--- src/rtl/fetch_decode_buffer.sv ---
`default_nettype none
// ============================================================================
//  Module      : fetch_decode_buffer
//  Description : Program counter and IF/ID pipeline register. Applies PC-hold,
//                IF/ID-hold and flush controls, inserts NOP bubbles, and keeps
//                a saturating stall counter plus a sticky hold-timeout flag.
//  Revision    : 1.0 - initial release
// ============================================================================
module fetch_decode_buffer #(
    parameter int              SIZE     = 16,
    parameter logic [SIZE-1:0] RESET_PC = '0,
    parameter int              MAX_HOLD = 8
) (
    input  logic            clk,
    input  logic            rst,
    input  logic            pcWrite,
    input  logic            fetchWrite,
    input  logic            flush,
    input  logic [SIZE-1:0] branchTarget,
    input  logic [SIZE-1:0] instrIn,
    output logic [SIZE-1:0] pc,
    output logic [SIZE-1:0] instrOut,
    output logic [SIZE-1:0] pcPlus2Out,
    output logic            validOut,
    output logic [1:0]      state,
    output logic [15:0]     stallCount,
    output logic            holdTimeout
);

    typedef enum logic [1:0] {
        ST_RUN    = 2'd0,
        ST_HOLD   = 2'd1,
        ST_BUBBLE = 2'd2
    } state_t;

    localparam logic [SIZE-1:0] c_PC_STEP   = SIZE'(2);
    localparam logic [7:0]      c_MAX_HOLD  = 8'(MAX_HOLD);
    localparam logic [7:0]      c_RUN_MAX   = 8'hFF;
    localparam logic [15:0]     c_STALL_MAX = 16'hFFFF;

    state_t          r_state;
    state_t          w_state_next;
    logic [SIZE-1:0] r_pc;
    logic [SIZE-1:0] r_instr;
    logic [SIZE-1:0] r_pc_plus2;
    logic            r_valid;
    logic [15:0]     r_stall_cnt;
    logic [7:0]      r_hold_run;
    logic            r_timeout;

    logic [SIZE-1:0] w_pc_plus2;
    logic            w_stall;
    logic [7:0]      w_hold_run_inc;

    // A stall cycle is a held IF/ID with no flush overriding it.
    assign w_pc_plus2     = r_pc + c_PC_STEP;
    assign w_stall        = fetchWrite & ~flush;
    assign w_hold_run_inc = (r_hold_run == c_RUN_MAX) ? c_RUN_MAX : r_hold_run + 8'd1;

    // Next-state logic: flush always forces a bubble, otherwise hold tracks fetchWrite.
    always_comb begin
        w_state_next = ST_RUN;
        case (r_state)
            ST_RUN, ST_HOLD, ST_BUBBLE: begin
                if (flush) begin
                    w_state_next = ST_BUBBLE;
                end else if (fetchWrite) begin
                    w_state_next = ST_HOLD;
                end else begin
                    w_state_next = ST_RUN;
                end
            end
            default: begin
                w_state_next = flush ? ST_BUBBLE : ST_RUN;
            end
        endcase
    end

    // State register.
    always_ff @(posedge clk) begin
        if (rst) begin
            r_state <= ST_RUN;
        end else begin
            r_state <= w_state_next;
        end
    end

    // PC and IF/ID register: flush redirects and squashes, holds freeze each side independently.
    always_ff @(posedge clk) begin
        if (rst) begin
            r_pc       <= RESET_PC;
            r_instr    <= '0;
            r_pc_plus2 <= '0;
            r_valid    <= 1'b0;
        end else if (flush) begin
            r_pc       <= branchTarget;
            r_instr    <= '0;
            r_pc_plus2 <= '0;
            r_valid    <= 1'b0;
        end else begin
            if (!pcWrite) begin
                r_pc <= w_pc_plus2;
            end
            if (!fetchWrite) begin
                r_instr    <= instrIn;
                r_pc_plus2 <= w_pc_plus2;
                r_valid    <= 1'b1;
            end
        end
    end

    // Debug counters: consecutive-hold run with sticky timeout, and total stall cycles.
    always_ff @(posedge clk) begin
        if (rst) begin
            r_hold_run  <= 8'd0;
            r_timeout   <= 1'b0;
            r_stall_cnt <= 16'd0;
        end else if (w_stall) begin
            r_hold_run <= w_hold_run_inc;
            if (w_hold_run_inc == c_MAX_HOLD) begin
                r_timeout <= 1'b1;
            end
            if (r_stall_cnt != c_STALL_MAX) begin
                r_stall_cnt <= r_stall_cnt + 16'd1;
            end
        end else begin
            r_hold_run <= 8'd0;
        end
    end

    assign pc          = r_pc;
    assign instrOut    = r_instr;
    assign pcPlus2Out  = r_pc_plus2;
    assign validOut    = r_valid;
    assign state       = r_state;
    assign stallCount  = r_stall_cnt;
    assign holdTimeout = r_timeout;

endmodule
`default_nettype wire

--- config.mk ---
export PLATFORM = ihp-sg13g2
export DESIGN_NAME = fetch_decode_buffer
export DESIGN_NICKNAME = d
export VERILOG_FILES = /design/src/rtl/fetch_decode_buffer.sv
export SDC_FILE = /design/constraint.sdc
export NUM_CORES = 1
export LEC_CHECK = 0
export ABC_AREA = 0
export BUFFER_PORTS_ARGS = -buffer_cell sg13g2_buf_4
export CAP_MARGIN = 25
export CORE_MARGIN = 20
export CORE_UTILIZATION = 58
export DETAILED_ROUTE_END_ITERATION = 12
export PLACE_DENSITY = 0.95
export SLEW_MARGIN = 20
export SYNTH_ARGS = -nofsm -noshare
export SYNTH_HDL_FRONTEND = slang
export SYNTH_SLANG_ARGS = --single-unit
--- constraint.sdc ---
create_clock -name clk -period 2.1 [get_ports clk]
set_input_delay 0.105 -clock clk [delete_from_list [all_inputs] [get_ports clk]]
set_output_delay 0.105 -clock clk [all_outputs]
set_load 0.01 [all_outputs]
# Word-level counts from Yosys, hierarchy flattened
# Cells that the tools add are included.
[word_totals]
register_bits = 76
in_bits = 37
output_inout_bits = 68
word_cells = 33
[op_classes]
n_addsub = 3
n_eq_ne = 6
mux = 7
bitwise_logic = 3
reduce_logical = 6
[ops]
columns = ["operator", "n"]
rows = [
  ["2-to-1 mux 16 bit", 2],
  ["adder 16 x 1 -> 16 bit (second input constant)", 1],
  ["adder 16 x 2 -> 16 bit (second input constant)", 1],
  ["!= test 16 bit (second input constant)", 1],
  ["adder 8 x 1 -> 8 bit (second input constant)", 1],
  ["== test 8 x 4 -> 1 bit (second input constant)", 1],
  ["== test 8 bit (second input constant)", 1],
  ["2-to-1 mux 8 bit", 1],
  ["2-to-1 mux 2 bit", 3],
  ["AND reduction 2 bit", 2],
  ["OR reduction 2 bit", 2],
  ["OR reduction 3 bit", 1],
  ["== test 2 x 1 -> 1 bit (second input constant)", 1],
  ["== test 2 bit (second input constant)", 1],
  ["zero test 2 bit", 1],
  ["!= test 2 x 1 -> 1 bit (second input constant)", 1],
  ["inverter 1 bit", 2],
  ["bitwise AND 1 bit", 1],
  ["2-to-1 mux 1 bit", 1],
]

# Depth between registers and ports, before layout
# Gate-level depths: netlist of the first run.
[depth]
word_depth = 4
mapped_depth = 6
depth_no_buf = 4

# Worst setup path before layout of the first run
# No wires, ideal clock.
[synth_timing]
path_type = "register to register"
start = "register r_stall_cnt[2], in the netlist stallCount[2]"
end = "register r_stall_cnt[12], in the netlist stallCount[12]"
setup_time_ns = 0.122
arrival_time_ns = 0.998
required_time_ns = 1.978
path_slack_ns = 0.980
path_stages_with_launch = 5
path_buffers = 0
period_less_slack_ns = 1.120
path_cell_list = "dfrbpq_1 > nand4_1 > nor4_2 > and2_1 > mux2_1"
[synth_between]
elab_chain_len = 2
elab_cells_between_ends = 3
classes_between = "add/sub (1); eq/ne (1); reduce/logical (1)"
[synth_lines]
columns = ["element", "line", "text"]
rows = [
  ["start, declared", "47", "logic [15:0] r_stall_cnt;"],
  ["start signal, assigned", "124", "r_stall_cnt <= r_stall_cnt + 16'd1;"],
  ["branches (longest 2 deep; another with adder 16 x 1 -> 16 bit)", "--", ""],
]
# Parallel ways; which one is timed is not known.
# A chain may end at the register's enable or synchronous reset.

# Final worst setup path of the first run
[layout_timing]
start = "register r_pc[7], in the netlist pc[7]"
end = "register r_pc[15], in the netlist pc[15]"
[layout_between]
elab_chain_len = 3
[layout_lines]
columns = ["element", "line", "text"]
rows = [
  ["start, declared", "43", "logic [SIZE-1:0] r_pc;"],
  ["start signal, assigned", "96", "r_pc <= branchTarget;"],
  ["start signal, assigned", "102", "r_pc <= w_pc_plus2;"],
  ["adder 16 x 2 -> 16 bit", "56", "assign w_pc_plus2 = r_pc + c_PC_STEP;"],
  ["2-to-1 mux 16 bit", "101", "if (!pcWrite) begin"],
  ["2-to-1 mux 16 bit", "95", "end else if (flush) begin"],
]
# No other way between the ends. The select of a mux whose other input is x is not followed.

==> qor.csv, run 1 <==
metric,value,unit
status,finished with violations,
failed_checks,fanout limit,
die_w,149.4,um
hp-class,in -> reg,
coreArea,11530,um^2
synth_sequential_area_ratio,0.5362,
drive_above_1_share,0.1888,
taps,0,
dr.pass1.iters,4,
portBuffers,104,
grt_max_degree,17,
fillers,359,
reg2regPathDepth,5,
cp_max_fo,8,
required,2280,ps
hold_path_depth,4,
ys_seq_elements,76,
syn_area_per_cell,16.30,um^2
setup_violations,0,
synthToLayoutAreaGrowth,43.48,%
drc,0,
cts_made_buffers,17,
drv_cap,0,
synth_top_area_frac,0.5362,
gp_congestion,0.5283,
num_vias,4152,
grt_use_total,0.1212,
finalCritPeriodShare,0.7373,
drt_iter0_drc,428,
yosysWarnings,1,
cts_max_path_buffers,2,
htreeDepth,4,
cts.sinks,76,
fmax,0.6459,GHz
antenna_found_initial,0,
die_h,149.4,um
grt_overflow,0,
syn_area,6944,um^2
final_cells,662,
fin_nets,697,
synth_cell_types,27,
start_kind,flip-flop,
finClkSkew,4.945,ps
insertion_delay,340,ps
rsz0062_at_grt,no,
ys_top_cells_by_area,"dfrbpq_1 54%, a21oi_1 8.9%, nand2_1 6.5%",
crit_type,reg -> reg,
max_slew_margin,0.8502,
fin_ws,551.7,ps
grt_pass1_wl,29.46,mm
power-per-cell-area,330.3,nW/um^2
worstSetupEndpointType,flip-flop,
start_util,0.6021,
syn_inst,426,
diodes,0,
synth_top_cell_by_area,dfrbpq_1,
dpl.hpwl,12.57,mm
grt_pass1_vias,4027,
pin_count,105,
cp.arrival,1730,ps
drt-total-wl,19.28,mm
row_count,28,
vdd_drop_max,0.004542,V
pre_cts_ws,722.9,ps
drtAntennaViolNets,0,
max_slew.worst_pin.slew,375.7,ps
cts_resized,0,
final_area,9963,um^2
period_needed,1548,ps
hold_viol,0,
cts_root_buffer,buf_4,
wl_per_cell,29.13,um
fin_hold_ws,33.79,ps
final_max_slew_viol_count,0,
cts_tree,done,
dieArea,22320,um^2
tns,0,ps
viasPerCell,6.272,
power.static_leakage,187.9,nW
placed_cell_area,9027,um^2
clk_pin_slew_worst_paths,30,ps
drv_fanout,1,
placedCellCount,609,
-- final cells by class --
class	instances	area, um^2	share of cell area
Sequential cell	76	3723	0.3737
Multi-Input combinational cell	301	2907	0.2918
Timing Repair Buffer	165	2243	0.2251
Tie cell	76	551.6	0.05536
Clock buffer	17	391.9	0.03934
Inverter	23	125.2	0.01257
Clock inverter	4	21.77	0.002185
-- state kept, by name, indices dropped and copies added, names as in the netlist --
signal / cells
holdTimeout: 1
instrOut: 16
validOut: 1
pc: 16
pcPlus2Out: 16
state: 2
r_hold_run: 8
stallCount: 16
-- synth_stat cells --
cell,number
xnor2_1,20
nand4_1,8
and4_1,7
tiehi,1
nor2_1,29
nor4_1,14
dfrbpq_1,76
nor3_1,15
or2_1,6
or3_1,5
a21o_1,3
nand3b_1,2
buf_1,25
nand3_1,7
o21ai_1,26
mux2_1,5
and2_1,6
nor2b_1,8
xor2_1,1
mux2_2,1
and3_1,2
a221oi_1,3
a21oi_1,68
inv_1,23
nor4_2,2
nand2_1,62
nor3_2,1
-- timing repair --
| action | CTS | global route |
|---|---|---|
| setup endpoints to repair | 0 | 0 |
| hold endpoints to repair | 33 | 0 |
| setup buffers | 0 | 0 |
| hold buffers | 32 | 0 |
-- path summary, 6_finish.rpt --
path / slack (ps) / end / start
max: 550 / pc[15] / pc[7]
min reg2reg: 280 / state[0] / state[0]
max reg2reg: 550 / pc[15] / pc[7]
min: 30 / stallCount[0] / rst
-- metrics by stage --
stage	total power, mW	utilization
finish	3.291	0.8639
global route	3.379	0.8639
CTS	3.263	0.8639
detailed placement	2.278	0.7827
global placement	2.268	0.7827
floorplan	2.150	-
-- metal layers --
metal,wire (um),global-route usage,vias to the layer above
Metal1,-,-,1927
Metal2,9890,0.3357,1939
Metal3,7448,0.1585,286
Metal4,1943,0.01469,0
Metal5,0,0,-
-- report_power, final --
| part | total (mW) | internal, mW | switching (mW) |
|---|---|---|---|
| combinational | 0.276 | 0.139 | 0.137 |
| sequential | 2.04 | 2.01 | 0.0331 |
| clock | 0.974 | 0.580 | 0.394 |
| total | 3.29 | 2.73 | 0.564 |
-- critical path, cell delays in order, from the launching register on --
cell      delay [ps]
dfrbpq_1         260
nand4_1          310
buf_1            220
nor3_2           270
a21oi_1          160
nor4_1           180
-- logic make-up (layout without fill, tap and decap cells) --
kind of cell | after synthesis | in the layout | synth area share
AOI/OAI and AO/OA | 100 | 100 | 0.1346
xor gates and xnor gates | 21 | 21 | 0.04390
buffers and inverters | 48 | 209 | 0.04416
DFF | 76 | 76 | 0.5362
muxes | 6 | 6 | 0.01594
other | 1 | 76 | 0.001045
and+or+nand+nor | 174 | 174 | 0.2242
-- cell usage in the layout, fill, tap and decap left out --
| cell | count |
|---|---|
| buf_4 | 105 |
| dfrbpq_1 | 76 |
| tiehi | 76 |
| a21oi_1 | 68 |
| nand2_1 | 62 |
| dlygate4sd3_1 | 32 |
| nor2_1 | 29 |
| buf_1 | 29 |
| inv_1 | 27 |
| o21ai_1 | 26 |
| xnor2_1 | 20 |
| buf_8 | 16 |
| nor3_1 | 15 |
| nor4_1 | 14 |
| nand4_1 | 8 |
| nor2b_1 | 8 |
| nand3_1 | 7 |
| and4_1 | 7 |
| or2_1 | 6 |
| and2_1 | 6 |
| mux2_1 | 5 |
| or3_1 | 5 |
| a21o_1 | 3 |
| a221oi_1 | 3 |
| nand3b_1 | 2 |
| and3_1 | 2 |
| nor4_2 | 2 |
| nor3_2 | 1 |
| xor2_1 | 1 |
| mux2_2 | 1 |
Power figures use the tool's default switching activity.
==> run 2, diff against run 1 <==
Settings changed: CORE_UTILIZATION 58 to 54, PLACE_DENSITY 0.95 to 0.93.
Clock period 2.1 ns to 1.5 ns, I/O delays scaled along.
==> qor.csv, run 2 (same netlist as run 1, synthesis figures left out) <==
metric,value,unit
drtAntennaViolNets,0,
power-per-cell-area,457.2,nW/um^2
dr_wl_metal3,7.195,mm
tns,0,ps
max_slew.worst_pin.slew,388.1,ps
coreArea,12370,um^2
power.static_leakage,240.1,nW
r2r-start,pc[1],
drv_cap,0,
cts_max_path_buffers,2,
vdd_drop_max,0.005570,V
cp-endpoint,pcPlus2Out[14],
cp_max_fo,8,
drt_iter0_drc,381,
clk_pin_slew_worst_paths,30,ps
cts_tree,done,
max_slew_margin,0.8452,
wl_per_cell,28.51,um
metal2_length,10.10,mm
required,1710,ps
drv_fanout,1,
setup_violations,0,
grt_max_degree,17,
start_util,0.5616,
hp-class,in -> reg,
portBuffers,104,
reg2regPathDepth,5,
final_max_slew_viol_count,0,
antenna_found_initial,0,
fin_hold_ws,20.99,ps
finalCritPeriodShare,0.9249,
cts.sinks,76,
status,finished with violations,
fmax,0.7208,GHz
timing.rr.end,pcPlus2Out[14],
grt_overflow,0,
taps,0,
crit_type,reg -> reg,
dieArea,23530,um^2
metal4WireLength,1.847,mm
grt_pass1_vias,3967,
fillers,396,
diodes,0,
cts_made_buffers,17,
row_count,29,
insertion_delay,330,ps
drive_above_1_share,0.1872,
cp.arrival,1600,ps
grt_use_total,0.1103,
num_vias,4115,
layout_common_cells,"105 x buf_4, 76 x dfrbpq_1, 76 x tiehi, 68 x a21oi_1, 62 x nand2_1",
ff2ff_setup_slack,110,ps
startpoint,pc[1],
synthToLayoutAreaGrowth,44.79,%
fin_nets,708,
cts_resized,0,
grt_pass1_wl,28.86,mm
die_h,153.4,um
htreeDepth,4,
final_common_cell,buf_4,
gp_congestion,0.5459,
finClkSkew,3.209,ps
pin_count,105,
hold_viol,0,
viasPerCell,6.114,
dpl.hpwl,12.77,mm
drt-total-wl,19.19,mm
drc,0,
period_needed,1387,ps
rsz0062_at_grt,no,
failed_checks,fanout limit,
die_w,153.4,um
worstSetupEndpointType,flip-flop,
cts_root_buffer,buf_4,
start_kind,flip-flop,
dr.pass1.iters,4,
run 2: stage by stage:
| stage | utilization | power (mW) | cell area (um^2) | instances | setup WS [ps] |
|---|---|---|---|---|---|
| floorplan | - | 3.010 | 7488 | 501 | 379.9 |
| global placement | 0.7341 | 3.179 | 9077 | 616 | 295.9 |
| detailed placement | 0.7341 | 3.192 | 9077 | 616 | 199.8 |
| CTS | 0.8112 | 4.582 | 10030 | 670 | 175.5 |
| global route | 0.8131 | 4.723 | 10050 | 673 | 24.56 |
| finish | 0.8131 | 4.596 | 10050 | 673 | 112.6 |
run 2: what timing repair did:
action	CTS	global route
endpoints found under the hold margin	32	0
setup buffers	0	3
endpoints found under the setup margin	0	2
hold buffers	33	0
run 2: worst min-delay path by stage:
stage / cells after the start / slack, ps / from / to
5_1_grt: 3 / 20 / flush / pc[4]
2_1_floorplan: 2 / 180 / branchTarget[1] / pc[1]
3_5_place_dp: 2 / 250 / rst / stallCount[11]
3_3_place_gp: 2 / 250 / rst / stallCount[11]
6_report: 3 / 20 / flush / pc[4]
4_1_cts: 3 / 6 / flush / pc[4]
run 2: per-layer routing:
| layer | up-vias | GRT usage | part of all wire |
|---|---|---|---|
| Metal1 | 1946 | - | - |
| Metal2 | 1903 | 0.3066 | 0.53 |
| Metal4 | 7 | 0.007961 | 0.096 |
| Metal5 | - | 0 | 0.0024 |
| Metal3 | 259 | 0.1476 | 0.37 |
run 2: critical path: stages, from the launching register on:
cell	delay, ps
dfrbpq_1	270
nand3_1	290
buf_1	200
nor4_1	260
xnor2_1	160
a21oi_1	90
run 2: cell type report:
class	instances	area, um^2	area share
Clock buffer	17	391.9	0.03898
Clock inverter	4	21.77	0.002166
Inverter	23	125.2	0.01245
Multi-Input combinational cell	301	2907	0.2891
Sequential cell	76	3723	0.3703
Tie cell	76	551.6	0.05486
Timing Repair Buffer	176	2333	0.2321
run 2: report_power, final:
part,internal (mW),switching (mW)
clock network,0.811,0.532
logic,0.199,0.197
registers,2.81,0.0459
total,3.82,0.775
